This design was run with a modified .lib file in place of the original IHP SG13G2 PDK's. Gate delays, capacitances and power were changed (see the excerpt below), so these are not the results of the original IHP SG13G2. The PDK's .lef, .gds and wire RC files are unchanged.

`src/rtl/cla_pkg.sv`:
```
// Shared constants and FSM state encoding for the serial
// carry-lookahead adder/subtractor.
package cla_pkg;

    localparam int NIBBLE_W = 4;

    typedef enum logic [1:0] {
        ST_IDLE = 2'd0,
        ST_RUN  = 2'd1,
        ST_DONE = 2'd2
    } state_e;

endpackage

```
`src/rtl/cla_serial_addsub_if.sv`:
```
// Operand/result handshake bundle between a source, the
// serial adder/subtractor and a result sink.
interface cla_serial_addsub_if #(
    parameter int WIDTH = 16
);
    logic             in_valid;
    logic             in_ready;
    logic [WIDTH-1:0] op_a;
    logic [WIDTH-1:0] op_b;
    logic             sub;
    logic             out_valid;
    logic             out_ready;
    logic [WIDTH-1:0] result;
    logic             cout;
    logic             ovf;

    modport master (
        output in_valid, op_a, op_b, sub, out_ready,
        input  in_ready, out_valid, result, cout, ovf
    );

    modport slave (
        input  in_valid, op_a, op_b, sub, out_ready,
        output in_ready, out_valid, result, cout, ovf
    );
endinterface

```
`src/rtl/cla_slice_4bit.sv`:
```
// Combinational 4-bit carry-lookahead slice with group
// generate/propagate outputs.
module cla_slice_4bit (
    input  logic [3:0] a,
    input  logic [3:0] b,
    input  logic       cin,
    output logic [3:0] sum,
    output logic       g_out,
    output logic       p_out,
    output logic       cout
);
    logic [3:0] g;
    logic [3:0] p;
    logic [3:0] c;

    always_comb begin
        g = a & b;
        p = a ^ b;
        c[0] = cin;
        c[1] = g[0] | (p[0] & cin);
        c[2] = g[1] | (p[1] & g[0]) | (p[1] & p[0] & cin);
        c[3] = g[2] | (p[2] & g[1]) | (p[2] & p[1] & g[0])
             | (p[2] & p[1] & p[0] & cin);
        g_out = g[3] | (p[3] & g[2]) | (p[3] & p[2] & g[1])
              | (p[3] & p[2] & p[1] & g[0]);
        p_out = &p;
        cout = g_out | (p_out & cin);
        sum = p ^ c;
    end
endmodule

```
`src/rtl/cla_serial_addsub.sv`:
```
// Multi-cycle adder/subtractor: one CLA slice iterated over
// the operands a nibble per cycle, LSB first.
module cla_serial_addsub
    import cla_pkg::*;
#(
    parameter int WIDTH = 16
) (
    input logic              clk,
    input logic              rst,
    cla_serial_addsub_if.slave bus
);
    localparam int NIBBLES = WIDTH / NIBBLE_W;
    localparam int IDX_W = (NIBBLES > 1) ? $clog2(NIBBLES) : 1;
    localparam logic [IDX_W-1:0] IDX_LAST = IDX_W'(NIBBLES - 1);

    state_e           state_q, state_d;
    logic [IDX_W-1:0] idx_q, idx_d;
    logic [WIDTH-1:0] a_q, a_d;
    logic [WIDTH-1:0] b_q, b_d;
    logic             c_q, c_d;
    logic [WIDTH-1:0] res_q, res_d;
    logic             cout_q, cout_d;
    logic             ovf_q, ovf_d;

    logic [NIBBLE_W-1:0] a_nib, b_nib, nib_sum;
    logic                nib_g, nib_p, unused_co;

    cla_slice_4bit u_slice (
        .a     (a_nib),
        .b     (b_nib),
        .cin   (c_q),
        .sum   (nib_sum),
        .g_out (nib_g),
        .p_out (nib_p),
        .cout  (unused_co)
    );

    always_comb begin
        a_nib = '0;
        b_nib = '0;
        for (int i = 0; i < NIBBLES; i++) begin
            if (idx_q == IDX_W'(i)) begin
                a_nib = a_q[i*NIBBLE_W +: NIBBLE_W];
                b_nib = b_q[i*NIBBLE_W +: NIBBLE_W];
            end
        end
    end

    always_comb begin
        state_d = state_q;
        idx_d   = idx_q;
        a_d     = a_q;
        b_d     = b_q;
        c_d     = c_q;
        res_d   = res_q;
        cout_d  = cout_q;
        ovf_d   = ovf_q;
        unique case (state_q)
            ST_IDLE: begin
                if (bus.in_valid) begin
                    state_d = ST_RUN;
                    a_d     = bus.op_a;
                    b_d     = bus.sub ? ~bus.op_b : bus.op_b;
                    c_d     = bus.sub;
                    idx_d   = '0;
                    res_d   = '0;
                end
            end
            ST_RUN: begin
                for (int i = 0; i < NIBBLES; i++) begin
                    if (idx_q == IDX_W'(i)) begin
                        res_d[i*NIBBLE_W +: NIBBLE_W] = nib_sum;
                    end
                end
                c_d = nib_g | (nib_p & c_q);
                if (idx_q == IDX_LAST) begin
                    state_d = ST_DONE;
                    cout_d  = c_d;
                    // overflow judged on the fully written result
                    ovf_d   = (a_q[WIDTH-1] == b_q[WIDTH-1])
                           && (res_d[WIDTH-1] != a_q[WIDTH-1]);
                end else begin
                    idx_d = idx_q + IDX_W'(1);
                end
            end
            ST_DONE: begin
                if (bus.out_ready) begin
                    state_d = ST_IDLE;
                end
            end
            default: state_d = ST_IDLE;
        endcase
    end

    always_ff @(posedge clk or posedge rst) begin
        if (rst) begin
            state_q <= ST_IDLE;
            idx_q   <= '0;
            a_q     <= '0;
            b_q     <= '0;
            c_q     <= 1'b0;
            res_q   <= '0;
            cout_q  <= 1'b0;
            ovf_q   <= 1'b0;
        end else begin
            state_q <= state_d;
            idx_q   <= idx_d;
            a_q     <= a_d;
            b_q     <= b_d;
            c_q     <= c_d;
            res_q   <= res_d;
            cout_q  <= cout_d;
            ovf_q   <= ovf_d;
        end
    end

    assign bus.in_ready  = (state_q == ST_IDLE);
    assign bus.out_valid = (state_q == ST_DONE);
    assign bus.result    = res_q;
    assign bus.cout      = cout_q;
    assign bus.ovf       = ovf_q;
endmodule

```
`src/flat_wrapper.sv`:
```
// flat-port wrapper written by rule: the top's interface ports become plain ports
module cla_serial_addsub_flat import cla_pkg::*;
#(
    parameter int WIDTH = 16
)
  (clk, rst, bus_in_valid, bus_op_a, bus_op_b, bus_sub, bus_out_ready, bus_in_ready, bus_out_valid, bus_result, bus_cout, bus_ovf);
  cla_serial_addsub_if #(.WIDTH(WIDTH)) bus_i ();
  input logic clk;
  input logic rst;
  input wire logic [$bits(bus_i.in_valid)-1:0] bus_in_valid;
  input wire logic [$bits(bus_i.op_a)-1:0] bus_op_a;
  input wire logic [$bits(bus_i.op_b)-1:0] bus_op_b;
  input wire logic [$bits(bus_i.sub)-1:0] bus_sub;
  input wire logic [$bits(bus_i.out_ready)-1:0] bus_out_ready;
  output wire logic [$bits(bus_i.in_ready)-1:0] bus_in_ready;
  output wire logic [$bits(bus_i.out_valid)-1:0] bus_out_valid;
  output wire logic [$bits(bus_i.result)-1:0] bus_result;
  output wire logic [$bits(bus_i.cout)-1:0] bus_cout;
  output wire logic [$bits(bus_i.ovf)-1:0] bus_ovf;
  assign bus_i.in_valid = bus_in_valid;
  assign bus_i.op_a = bus_op_a;
  assign bus_i.op_b = bus_op_b;
  assign bus_i.sub = bus_sub;
  assign bus_i.out_ready = bus_out_ready;
  assign bus_in_ready = bus_i.in_ready;
  assign bus_out_valid = bus_i.out_valid;
  assign bus_result = bus_i.result;
  assign bus_cout = bus_i.cout;
  assign bus_ovf = bus_i.ovf;
  cla_serial_addsub #(.WIDTH(WIDTH)) u_core (.clk(clk), .rst(rst), .bus(bus_i));
endmodule
```
`config.mk`:
```
export PLATFORM = ihp-sg13g2
export DESIGN_NAME = cla_serial_addsub_flat
export DESIGN_NICKNAME = d
export VERILOG_FILES = /design/src/rtl/cla_pkg.sv /design/src/rtl/cla_serial_addsub_if.sv /design/src/rtl/cla_slice_4bit.sv /design/src/rtl/cla_serial_addsub.sv /design/src/flat_wrapper.sv
export SDC_FILE = /design/constraint.sdc
export NUM_CORES = 1
export LEC_CHECK = 0
export ABC_AREA = 1
export BUFFER_PORTS_ARGS = -buffer_cell sg13g2_buf_2
export CAP_MARGIN = 20
export CORE_ASPECT_RATIO = 1.25
export CORE_MARGIN = 24
export CORE_UTILIZATION = 43
export DETAILED_ROUTE_END_ITERATION = 10
export GPL_ROUTABILITY_DRIVEN = 0
export LIB_FILES = /design/modified/sg13g2_stdcell_typ_1p20V_25C.lib
export PLACE_DENSITY = 0.74
export SLEW_MARGIN = 20
export SYNTH_ARGS = -nofsm -noshare
export SYNTH_HDL_FRONTEND = slang
export SYNTH_SLANG_ARGS = --single-unit
```
`constraint.sdc`:
```
create_clock -name clk -period 5.2 [get_ports clk]
set_input_delay 1.04 -clock clk [delete_from_list [all_inputs] [get_ports clk]]
set_output_delay 1.04 -clock clk [all_outputs]
set_load 0.02 [all_outputs]
```
`ihp-sg13g2_excerpts/config.mk`:
```
# From ihp-sg13g2/config.mk (excerpt)
# A value set with ?= is a default, which the design's own settings replace.
export DONT_USE_CELLS += \
sg13g2_lgcp_1 \
sg13g2_sighold \
sg13g2_slgcp_1 \
sg13g2_dfrbp_2
export IO_PLACER_V ?= Metal2
export IO_PLACER_H ?= Metal3
export CORE_MARGIN ?= 17.5
export PLACE_DENSITY ?= 0.65
export MIN_ROUTING_LAYER    ?= Metal2
export MAX_ROUTING_LAYER    ?= Metal5
```
`ihp-sg13g2_excerpts/tech.lef`:
```
# From ihp-sg13g2/lef/sg13g2_tech.lef (excerpt)
LAYER Metal1
  TYPE ROUTING ;
  DIRECTION HORIZONTAL ;
  PITCH 0.42 ;
  WIDTH 0.16 ;
END Metal1
LAYER Metal2
  TYPE ROUTING ;
  DIRECTION VERTICAL ;
  PITCH 0.48 ;
  WIDTH 0.20 ;
END Metal2
LAYER Metal3
  TYPE ROUTING ;
  DIRECTION HORIZONTAL ;
  PITCH 0.42 ;
  WIDTH 0.20 ;
END Metal3
LAYER Metal4
  TYPE ROUTING ;
  DIRECTION VERTICAL ;
  PITCH 0.48 ;
  WIDTH 0.20 ;
END Metal4
LAYER Metal5
  TYPE ROUTING ;
  DIRECTION HORIZONTAL ;
  PITCH 0.42 ;
  WIDTH 0.20 ;
END Metal5
# From ihp-sg13g2/lef/sg13g2_stdcell.lef (excerpt)
SITE CoreSite
  CLASS CORE ;
  SIZE 0.48 BY 3.78 ;
END CoreSite
```
`ihp-sg13g2_excerpts/setRC.tcl`:
```
# From ihp-sg13g2/setRC.tcl (excerpt)
# kohm/um and pF/um, for estimates until the routed wires are extracted.
set_layer_rc -layer Metal2 -resistance 2.53519E-03 -capacitance 1.69121E-04
set_layer_rc -layer Metal3 -resistance 1.54329E-03 -capacitance 1.82832E-04
set_layer_rc -layer Metal4 -resistance 6.31424E-04 -capacitance 1.66454E-04
set_layer_rc -layer Metal5 -resistance 6.84051E-04 -capacitance 8.57431E-05
set_wire_rc -signal -resistance 2.07259E-03 -capacitance 1.73072E-04
set_wire_rc -clock -resistance 2.48603E-03 -capacitance 1.44812E-04
```
`ihp-sg13g2_excerpts/modified/cells.lib`:
```
/* modified .lib: these are not the original PDK's values */
/* An excerpt, not the whole library; the values are the modified ones that the flow read. It holds,
   for a selection of cell families, the type with the most total area after synthesis of the first
   run. Some cells of the worst setup path after synthesis of the first run are included. Delay
   tables are given for some arcs of that path, cut to the rows and columns near its slews and
   loads. Further tables are examples, with their first few index points only. Other cells,
   attributes and tables are omitted. */
/* /design/modified/sg13g2_stdcell_typ_1p20V_25C.lib (modified) */
library (sg13g2_stdcell_typ_1p20V_25C) {
  delay_model : table_lookup;
  capacitive_load_unit (1,pf);
  leakage_power_unit : "1pW";
  time_unit : "1ns";
  voltage_unit : "1V";
  nom_voltage : 1.2;
  power_lut_template (POWER_7x7ds1) {
    variable_1 : input_transition_time;
    variable_2 : total_output_net_capacitance;
  }
  lu_table_template (TIMING_DELAY_7x7ds1) {
    variable_1 : input_net_transition;
    variable_2 : total_output_net_capacitance;
  }
  power_lut_template (passive_POWER_7x1ds1) {
    variable_1 : input_transition_time;
  }
  cell (sg13g2_a21oi_2) {
    area : 14.5152;
    cell_leakage_power : 155.683;
    pin (Y) {
      direction : "output";
      function : "!((A1*A2)+B1)";
      timing () {
        related_pin : "A1";
        timing_sense : negative_unate;
        timing_type : combinational;
        cell_rise (TIMING_DELAY_7x7ds1) {
          index_1 ("0.0186, 0.0966");
          index_2 ("0.001, 0.0468, 0.078");
          values ( \
            "0.0717179, 0.299914, 0.451923", \
            "0.11306, 0.3543, 0.507083" \
          );
        }
      }
    }
    pin (A1) {
      direction : "input";
      capacitance : 0.00604556;
    }
    pin (A2) {
      direction : "input";
      capacitance : 0.00632349;
    }
    pin (B1) {
      direction : "input";
      capacitance : 0.00586571;
    }
  }
  cell (sg13g2_buf_1) {
    area : 7.2576;
    cell_leakage_power : 121.349;
    pin (X) {
      direction : "output";
      function : "A";
      timing () {
        related_pin : "A";
        timing_sense : positive_unate;
        timing_type : combinational;
        cell_rise (TIMING_DELAY_7x7ds1) {
          index_1 ("0.0186, 0.0966, 0.174, 0.3294");
          index_2 ("0.0234, 0.039, 0.0648, 0.108, 0.18");
          values ( \
            "0.144144, 0.198614, 0.288524, 0.438711, 0.689022", \
            "0.186535, 0.241094, 0.330862, 0.48128, 0.73147", \
            "0.213474, 0.267929, 0.357849, 0.508065, 0.758634", \
            "0.25338, 0.307732, 0.397246, 0.547286, 0.797613" \
          );
        }
      }
    }
    pin (A) {
      direction : "input";
      capacitance : 0.00244446;
    }
  }
  cell (sg13g2_dfrbpq_1) {
    area : 48.9888;
    cell_leakage_power : 377.782;
    pin (Q) {
      direction : "output";
      function : "IQ";
      timing () {
        related_pin : "CLK";
        timing_sense : non_unate;
        timing_type : rising_edge;
        cell_rise (TIMING_DELAY_7x7ds1) {
          index_1 ("0.0186, 0.0966, 0.174");
          index_2 ("0.001, 0.0234");
          values ( \
            "0.165691, 0.234849", \
            "0.205516, 0.275284", \
            "0.232725, 0.302365" \
          );
        }
      }
    }
    pin (CLK) {
      direction : "input";
      capacitance : 0.00265889;
      internal_power () {
        rise_power (passive_POWER_7x1ds1) {
          index_1 ("0.0186, 0.0966");
          values ( \
            "0.0107154, 0.0103407" \
          );
        }
      }
    }
    pin (D) {
      direction : "input";
      capacitance : 0.00136284;
    }
    pin (RESET_B) {
      direction : "input";
      capacitance : 0.00488319;
    }
    ff (IQ,IQN) {
      clear : "RESET_B'";
      clocked_on : "CLK";
      next_state : "D";
    }
  }
  cell (sg13g2_inv_1) {
    area : 5.4432;
    cell_leakage_power : 67.4134;
    pin (Y) {
      direction : "output";
      function : "!(A)";
      timing () {
        related_pin : "A";
        timing_sense : negative_unate;
        timing_type : combinational;
        cell_rise (TIMING_DELAY_7x7ds1) {
          index_1 ("0.0186, 0.0966");
          index_2 ("0.001, 0.0234, 0.039");
          values ( \
            "0.0197421, 0.081501, 0.123012", \
            "0.0382401, 0.122284, 0.165448" \
          );
        }
      }
    }
    pin (A) {
      direction : "input";
      capacitance : 0.00341227;
    }
  }
  cell (sg13g2_mux2_1) {
    area : 18.144;
    cell_leakage_power : 179.827;
    pin (X) {
      direction : "output";
      function : "(!S*A0)+(S*A1)";
      timing () {
        related_pin : "A0";
        timing_sense : positive_unate;
        timing_type : combinational;
        cell_rise (TIMING_DELAY_7x7ds1) {
          index_1 ("0.0186, 0.0966, 0.174");
          index_2 ("0.001, 0.0234");
          values ( \
            "0.0777625, 0.147273", \
            "0.112718, 0.182556", \
            "0.136505, 0.207222" \
          );
        }
      }
    }
    pin (A0) {
      direction : "input";
      capacitance : 0.00308641;
    }
    pin (A1) {
      direction : "input";
      capacitance : 0.00320192;
    }
    pin (S) {
      direction : "input";
      capacitance : 0.00560584;
    }
  }
  cell (sg13g2_nand2_1) {
    area : 7.2576;
    cell_leakage_power : 43.0602;
    pin (Y) {
      direction : "output";
      function : "!(A*B)";
      timing () {
        related_pin : "A";
        timing_sense : negative_unate;
        timing_type : combinational;
        cell_rise (TIMING_DELAY_7x7ds1) {
          index_1 ("0.0186, 0.0966");
          index_2 ("0.001, 0.0234");
          values ( \
            "0.0308965, 0.11813", \
            "0.0594396, 0.176138" \
          );
        }
      }
      internal_power () {
        related_pin : "B";
        rise_power (POWER_7x7ds1) {
          index_1 ("0.0186, 0.0966, 0.174");
          index_2 ("0.001, 0.0234, 0.039");
          values ( \
            "0.00260868, 0.00280599, 0.00277299", \
            "0.00240467, 0.00262394, 0.00263089", \
            "0.00256025, 0.00254147, 0.0025911" \
          );
        }
      }
    }
    pin (A) {
      direction : "input";
      capacitance : 0.00349198;
    }
    pin (B) {
      direction : "input";
      capacitance : 0.00360353;
    }
  }
  cell (sg13g2_nor2_2) {
    area : 10.8864;
    cell_leakage_power : 127.713;
    pin (Y) {
      direction : "output";
      function : "!(A+B)";
      timing () {
        related_pin : "A";
        timing_sense : negative_unate;
        timing_type : combinational;
        cell_rise (TIMING_DELAY_7x7ds1) {
          index_1 ("0.0186, 0.0966");
          index_2 ("0.001, 0.0234, 0.039");
          values ( \
            "0.0598798, 0.161429, 0.230371", \
            "0.0953467, 0.208085, 0.278238" \
          );
        }
      }
    }
    pin (A) {
      direction : "input";
      capacitance : 0.00667382;
    }
    pin (B) {
      direction : "input";
      capacitance : 0.00644497;
    }
  }
  cell (sg13g2_o21ai_1) {
    area : 9.072;
    cell_leakage_power : 65.8528;
    pin (Y) {
      direction : "output";
      function : "!((A1+A2)*B1)";
      timing () {
        related_pin : "A1";
        timing_sense : negative_unate;
        timing_type : combinational;
        cell_rise (TIMING_DELAY_7x7ds1) {
          index_1 ("0.0186, 0.0966");
          index_2 ("0.001, 0.0234");
          values ( \
            "0.102267, 0.342149", \
            "0.145883, 0.391729" \
          );
        }
      }
      internal_power () {
        related_pin : "B1";
        rise_power (POWER_7x7ds1) {
          index_1 ("0.0186, 0.0966, 0.174");
          index_2 ("0.001, 0.0234");
          values ( \
            "0.00222672, 0.00290197", \
            "0.00202507, 0.00259164", \
            "0.00222003, 0.00240144" \
          );
        }
      }
    }
    pin (A1) {
      direction : "input";
      capacitance : 0.0032704;
    }
    pin (A2) {
      direction : "input";
      capacitance : 0.00324038;
    }
    pin (B1) {
      direction : "input";
      capacitance : 0.00311334;
    }
  }
  cell (sg13g2_or2_1) {
    area : 9.072;
    cell_leakage_power : 121.789;
    pin (X) {
      direction : "output";
      function : "(A+B)";
      timing () {
        related_pin : "A";
        timing_sense : positive_unate;
        timing_type : combinational;
        cell_rise (TIMING_DELAY_7x7ds1) {
          index_1 ("0.0186, 0.0966");
          index_2 ("0.001, 0.0234");
          values ( \
            "0.0738404, 0.160267", \
            "0.122525, 0.209637" \
          );
        }
      }
    }
    pin (A) {
      direction : "input";
      capacitance : 0.00348094;
    }
    pin (B) {
      direction : "input";
      capacitance : 0.00323894;
    }
  }
  cell (sg13g2_xnor2_1) {
    area : 14.5152;
    cell_leakage_power : 186.976;
    pin (Y) {
      direction : "output";
      function : "!(A^B)";
      timing () {
        related_pin : "A";
        timing_sense : non_unate;
        timing_type : combinational;
        cell_fall (TIMING_DELAY_7x7ds1) {
          index_1 ("0.174, 0.3294, 0.6408");
          index_2 ("0.001, 0.0234, 0.039");
          values ( \
            "0.104577, 0.231524, 0.305444", \
            "0.132852, 0.289039, 0.371416", \
            "0.169644, 0.379293, 0.479708" \
          );
        }
      }
    }
    pin (A) {
      direction : "input";
      capacitance : 0.0069148;
    }
    pin (B) {
      direction : "input";
      capacitance : 0.00625862;
    }
  }
}
```
# results with the modified .lib
# --- The excerpt's cells in the synthesized netlist of the first run ---
synth_cell_usage:
  columns: ["cell", "count", "area_um2"]
  rows:
  - ["dfrbpq_1", 55, 2694.4]
  - ["nand2_1", 72, 522.5]
  - ["o21ai_1", 47, 426.4]
  - ["xnor2_1", 20, 290.3]
  - ["mux2_1", 14, 254.0]
  - ["inv_1", 22, 119.8]
  - ["nor2_2", 6, 65.3]
  - ["buf_1", 7, 50.8]
  - ["a21oi_2", 1, 14.5]
  - ["or2_1", 1, 9.1]
  - ["other types (12)", 46, 460.9]
  - ["total", 291, 4908.0]

# --- Worst setup path after synthesis of the first run, arc by arc ---
# No wires, ideal clock.
synth_path_start:
  path_kind: "input to register"
  port_arrival_ns: 1.0400
synth_path_arcs:
  columns: ["cell", "arc", "edges", "input_slew_ns", "load_cap_pF", "cell_delay_ns", "out_arrival_ns"]
  rows:
  - ["buf_1", "A -> X", "rise -> rise", 0.0000, 0.0477, 0.2188, 1.2588]
  - ["buf_1", "A -> X", "rise -> rise", 0.2520, 0.0696, 0.3942, 1.6529]
  - ["xnor2_1", "A -> Y", "rise -> fall", 0.3632, 0.0032, 0.1526, 1.8055]
  - ["o21ai_1", "A1 -> Y", "fall -> rise", 0.0836, 0.0014, 0.1424, 1.9480]
synth_capture:
  arrival_ns: 1.9480
  required_ns: 5.0484
  setup_slack_ns: 3.1004

# results with the modified .lib
==> impl_metrics.tcl, run 1 <==
set metrics [dict create \
    cts_root_buffer "buf_4" \
    clock.fmax_mhz 414 \
    seq_area_frac_synth 0.549 \
    synth.avg_cell_area_um2 16.9 \
    die-area_mm2 0.0240 \
    hold_viol 0 \
    finalClockSkew_ns 0.00476 \
    finalCriticalPeriod_ns 2.42 \
    arrival_ns 2.61 \
    row_count 30 \
    grt_pass1_wl_um 13900 \
    clk_path_buf_depth 2 \
    power_leakage_nw 266 \
    cts-htree-levels 3 \
    tightest_slew_ns 0.365 \
    cp_max_fo 8 \
    grt_antenna_before_repair 0 \
    route.metal4.wl_um 183 \
    ys_warn_count 1 \
    period_share 0.465 \
    drc_errors 0 \
    syn-instance-count 291 \
    fin_nets 404 \
    grt_overflow_total 0 \
    hold_buffers 0 \
    rsz0062_at_grt "no" \
    wl_per_cell_um 24.4 \
    cap_violations 0 \
    slew_violations 0 \
    setup_viol 0 \
    dpl_cell_area_mm2 0.00545 \
    clk_pin_slew_ns 0.06 \
    design.core.area_mm2 0.0108 \
    pwr_density_cell_mw_per_mm2 330 \
    clock_sinks 55 \
    n_tap_cell 0 \
    synth_area_mm2 0.00491 \
    synth_cell_types 22 \
    status "finished, final reports clean" \
    totalWireLength_um 8940 \
    drv_fanout 0 \
    io_pins 57 \
    postRouteAntennaNets 0 \
    synth.net_count 328 \
    tritoncts "built" \
    drt_iter0_drc 105 \
    crit_path_end_kind "flop" \
    crit_required_ns 5.39 \
    via_per_inst 5.76 \
    startpoint_type "flop" \
    whs_ns 0.345 \
    dp_hpwl_um 7380 \
    vias 2107 \
    ys_ff_latch 55 \
    cts-resized-gates 0 \
    areaGrowthSynthToFinish_pct 13.9 \
    die_h_um 167 \
    grt_pass1_vias 2157 \
    grtUsageTotal 0.0533 \
    ir_worst_vdd_mv 4.08 \
    start_util 0.453 \
    clock_latency_ns 0.31 \
    postCtsSetupBuffers 0 \
    io_buffer_count 56 \
    antenna_cells 0 \
    fin_area_mm2 0.00559 \
    dieWidth_um 144 \
    final.setup.worst_slack_ns 2.78 \
    final_cell_mix "nand2_1 (72), buf_2 (57), dfrbpq_1 (55), o21ai_1 (47), inv_1 (22)" \
    criticalPathCategory "reg2reg" \
    drive_gt1_frac 0.221 \
    dr.pass1.iters 4 \
    grt_start_max_net_pins 9 \
    numCtsBuffers 9 \
    routed-wl-metal3_um 4010 \
    timing.setup.tns_ns 0 \
    final_common_cell "nand2_1" \
    hp-class "reg2reg" \
    relSlewSlack 0.855 \
    wl_metal2_um 4740 \
    place_ws_ns 2.55 \
]
metrics by stage:
step | instances | util | power (mW)
floorplan | 291 | - | 1.48
finish | 366 | 0.516 | 1.85
detailed placement | 356 | 0.503 | 1.67
global route | 366 | 0.516 | 1.96
global placement | 356 | 0.503 | 1.65
CTS | 366 | 0.516 | 1.86
Yosys cell counts:
| library cell | number | area share |
|---|---|---|
| or2_1 | 1 | 0.0018 |
| a221oi_1 | 1 | 0.0030 |
| nand4_1 | 4 | 0.0089 |
| a21o_1 | 1 | 0.0026 |
| dfrbpq_1 | 55 | 0.55 |
| a21oi_2 | 1 | 0.0030 |
| nand3_1 | 16 | 0.030 |
| xor2_1 | 1 | 0.0030 |
| nand2b_1 | 5 | 0.0092 |
| buf_8 | 2 | 0.0096 |
| nor2_2 | 6 | 0.013 |
| nor2b_1 | 1 | 0.0018 |
| nand2_2 | 5 | 0.011 |
| mux2_1 | 14 | 0.052 |
| nand2_1 | 72 | 0.11 |
| o21ai_1 | 47 | 0.087 |
| inv_2 | 3 | 0.0044 |
| a21oi_1 | 1 | 0.0018 |
| inv_1 | 22 | 0.024 |
| nor2_1 | 6 | 0.0089 |
| xnor2_1 | 20 | 0.059 |
| buf_1 | 7 | 0.010 |
area by class of cell:
| type | instances | area (µm²) |
|---|---|---|
| clock buffer | 10 | 140 |
| fill | 634 | 5240 |
| inverter | 25 | 142 |
| multi-input combinational | 202 | 1970 |
| sequential | 55 | 2690 |
| timing repair buffer | 74 | 639 |
per-layer routing:
metal	global-route usage	part of all wire
Metal2	0.134	0.53
Metal3	0.0841	0.45
Metal4	0	0.020
Metal5	0	0
worst paths after layout:
kind                            startpoint                   end  slack (ns)  cells past startpoint
max                        u_core.idx_q[1]        u_core.bus.ovf        2.78                     17
min                          u_core.a_q[6]         u_core.a_q[6]        0.35                      1
max reg2reg                u_core.idx_q[1]        u_core.bus.ovf        2.78                     17
min reg2reg                  u_core.a_q[6]         u_core.a_q[6]        0.35                      1
max in group asynchronous              rst  u_core.bus.result[0]        3.11                      5
min in group asynchronous              rst        u_core.a_q[11]        1.09                      2
cell families (layout without fill, tap and decap cells):
kind of cell / after synthesis / in the layout / synth area share
mux: 14 / 14 / 0.0518
xor+xnor: 21 / 21 / 0.0621
flops: 55 / 55 / 0.549
compound gates: 51 / 51 / 0.0972
simple gates: 116 / 116 / 0.191
buf+inv: 34 / 109 / 0.0488
flip-flops by register name (all words and copies together) (netlist names):
signal             flops
u_core.idx_q           2
u_core.state_q         2
u_core.bus.result     16
u_core.bus.cout        1
u_core.a_q            16
u_core.b_q            16
u_core.bus.ovf         1
u_core.c_q             1
report_power, final:
part           internal (mW)  switching (mW)  total (mW)
clock                  0.110          0.0827       0.193
combinational          0.347           0.412       0.759
sequential             0.808          0.0863       0.895
total                   1.27           0.581        1.85
critical path, stage by stage (launching register included):
cell and delay [ns]:
dfrbpq_1 0.34, nor2_2 0.26, nand2_1 0.10, nand2_1 0.10, nor2_2 0.16, nand2_1 0.15
a21oi_2 0.16, inv_1 0.06, nand2_2 0.06, nand2_2 0.09, nand2_2 0.08, nand2_2 0.13
xnor2_1 0.16, nand2_1 0.12, nand3_1 0.08, nand2_1 0.09, nand2_1 0.07, nand2_1 0.08
Note: power is estimated with default switching activity, not from simulation.
==> run 2: changes to the inputs <==
--- a/config.mk
+++ b/config.mk
@@ -14,7 +14,7 @@
 export DETAILED_ROUTE_END_ITERATION = 10
 export GPL_ROUTABILITY_DRIVEN = 0
 export LIB_FILES = /design/modified/sg13g2_stdcell_typ_1p20V_25C.lib
-export PLACE_DENSITY = 0.74
+export PLACE_DENSITY = 0.76
 export SLEW_MARGIN = 20
 export SYNTH_ARGS = -nofsm -noshare
 export SYNTH_HDL_FRONTEND = slang
==> constraint.sdc (replaced) <==
create_clock -name clk -period 2.11 [get_ports clk]
set_input_delay 0.422 -clock clk [delete_from_list [all_inputs] [get_ports clk]]
set_output_delay 0.422 -clock clk [all_outputs]
set_load 0.02 [all_outputs]
# results with the modified .lib
==> run 2 against run 1 <==
Net effect:
- sequential power grew 150%
- largest cell class unchanged
- critical path depth is 2 lower
- highest routed layer unchanged
- the run now ends with negative setup slack unresolved
- die area unchanged
- power rose to 2.7 times the previous value
- sequential share of layout area shrank 2.1 points
- global-route usage is 0.17 points higher
- clock-buffer cell count did not move
==> impl_metrics.tcl, run 2 (synthesis gave the netlist of run 1 again) <==
set metrics [dict create \
    status "finished, violations left" \
    violations "negative setup slack" \
    cap_violations 0 \
    drc_errors 0 \
    final_common_cell "nand2_1" \
    die_h_um 167 \
    routed-wl-metal3_um 3990 \
    areaGrowthSynthToFinish_pct 19.3 \
    drt_iter0_drc 118 \
    start_util 0.453 \
    multiInputGateArea_mm2 0.00200 \
    relSlewSlack 0.822 \
    crit_path_end_kind "flop" \
    io_pins 57 \
    vias 2268 \
    grt_pass1_wl_um 14500 \
    wl_metal2_um 5230 \
    drive_gt1_frac 0.244 \
    period_share 1.02 \
    slowest_delay_ns 0.26 \
    final_cell_mix "nand2_1 (67), buf_2 (64), dfrbpq_1 (53), o21ai_1 (47), buf_1 (42)" \
    hold_buffers 0 \
    pwr_density_cell_mw_per_mm2 841 \
    cts_root_buffer "buf_4" \
    tritoncts "built" \
    hp-class "in2reg" \
    drv_fanout 0 \
    power_leakage_nw 258 \
    clock.fmax_mhz 466 \
    grt_overflow_total 0 \
    ir_worst_vdd_mv 8.17 \
    postRouteAntennaNets 0 \
    antenna_cells 0 \
    startpoint_type "flop" \
    dp_cells 374 \
    clk_pin_slew_ns 0.06 \
    crit_required_ns 2.30 \
    cp_max_fo 6 \
    design.core.area_mm2 0.0108 \
    rsz0062_at_grt "yes" \
    clk_path_buf_depth 2 \
    cts-htree-levels 3 \
    dp_hpwl_um 7690 \
    via_per_inst 5.71 \
    grtUsageTotal 0.0550 \
    numCtsBuffers 9 \
    crit_path_top_delay_cell "dfrbpq_2" \
    whs_ns 0.314 \
    fin_nets 435 \
    path_common_cell "nand2_2" \
    finalCriticalPeriod_ns 2.14 \
    worstHoldPathCells 2 \
    finalClockSkew_ns 0.00583 \
    grt_pass1_vias 2275 \
    fin_cells 397 \
    grt_antenna_before_repair 0 \
    clock_sinks 55 \
    totalWireLength_um 9520 \
    final.setup.worst_slack_ns -0.0347 \
    reg2regPathDepth 15 \
    cp_cell_sequence "buf_2, nand2_2, o21ai_1, nor2_2, xnor2_1, nand2_2, nand2_2, nand2_2, nand2_2, xnor2_1, nand2_1, nand3_1, nand2_1, nand2_1, nand2_1" \
    slew_violations 0 \
    tightest_slew_ns 0.447 \
    setup_viol 6 \
    fill_cells 617 \
    io_buffer_count 56 \
    dr.pass1.iters 4 \
    row_count 30 \
    criticalPathCategory "reg2reg" \
    seq_area_mm2 0.00270 \
    place_ws_ns -0.0413 \
    route.metal4.wl_um 303 \
    clock_latency_ns 0.31 \
    wl_per_cell_um 24.0 \
    hold_viol 0 \
    timing.setup.tns_ns -0.128 \
    arrival_ns 2.34 \
    n_tap_cell 0 \
    dieWidth_um 144 \
    die-area_mm2 0.0240 \
    grt_start_max_net_pins 9 \
]
[run 2: metrics by stage]
| stage | instance area, µm² | total power, mW | utilization |
|---|---|---|---|
| after global routing | 5850 | 5.21 | 0.540 |
| after detailed placement | 5590 | 4.26 | 0.516 |
| final | 5850 | 4.92 | 0.540 |
| after floorplan | 4910 | 3.65 | - |
| after global placement | 5590 | 4.21 | 0.516 |
| after CTS | 5770 | 4.77 | 0.533 |
[run 2: critical path: cells and delay by family (launching register included)]
family	cells	cell delay, ns
simple gates	11	1.04
xor+xnor	2	0.31
flops	1	0.26
buf+inv	1	0.14
compound gates	1	0.25
[run 2: repair_timing]
| item | in CTS | in global routing |
|---|---|---|
| endpoints found under the hold margin | 0 | 0 |
| endpoints found under the setup margin | 7 | 10 |
| setup buffers | 5 | 8 |
| pin swaps | 4 | 20 |
| resized for setup | 2 | 8 |
| gates cloned | 0 | 0 |
[run 2: layer usage]
layer | share of wire | up-vias | global-route usage
Metal1 | - | 1206 | -
Metal2 | 0.55 | 1016 | 0.141
Metal3 | 0.42 | 46 | 0.0847
Metal4 | 0.032 | 0 | 0
Metal5 | 0 | - | 0
[run 2: final cells by class]
type | instances | share of cell area
clock buffer | 10 | 0.0239
inverter | 25 | 0.0245
multi-input combinational | 202 | 0.341
sequential | 55 | 0.461
timing repair buffer | 105 | 0.150
[run 2: path summary, 6_finish.rpt]
kind | startpoint | end | slack [ns]
setup / recovery | u_core.idx_q[1] | u_core.bus.ovf | -0.03
hold / removal | bus_op_a[12] | u_core.a_q[12] | 0.31
setup reg to reg | u_core.idx_q[1] | u_core.bus.ovf | -0.03
hold reg to reg | u_core.a_q[5] | u_core.a_q[5] | 0.34
min in group asynchronous | rst | u_core.b_q[2] | 0.39
max in group asynchronous | rst | u_core.bus.result[13] | 1.11
[run 2: power by group]
group / switching (mW) / total (mW) / internal, mW
Combinational: 1.12 / 2.23 / 1.12
Sequential: 0.212 / 2.21 / 2.00
Clock: 0.205 / 0.476 / 0.271
Total: 1.54 / 4.92 / 3.38
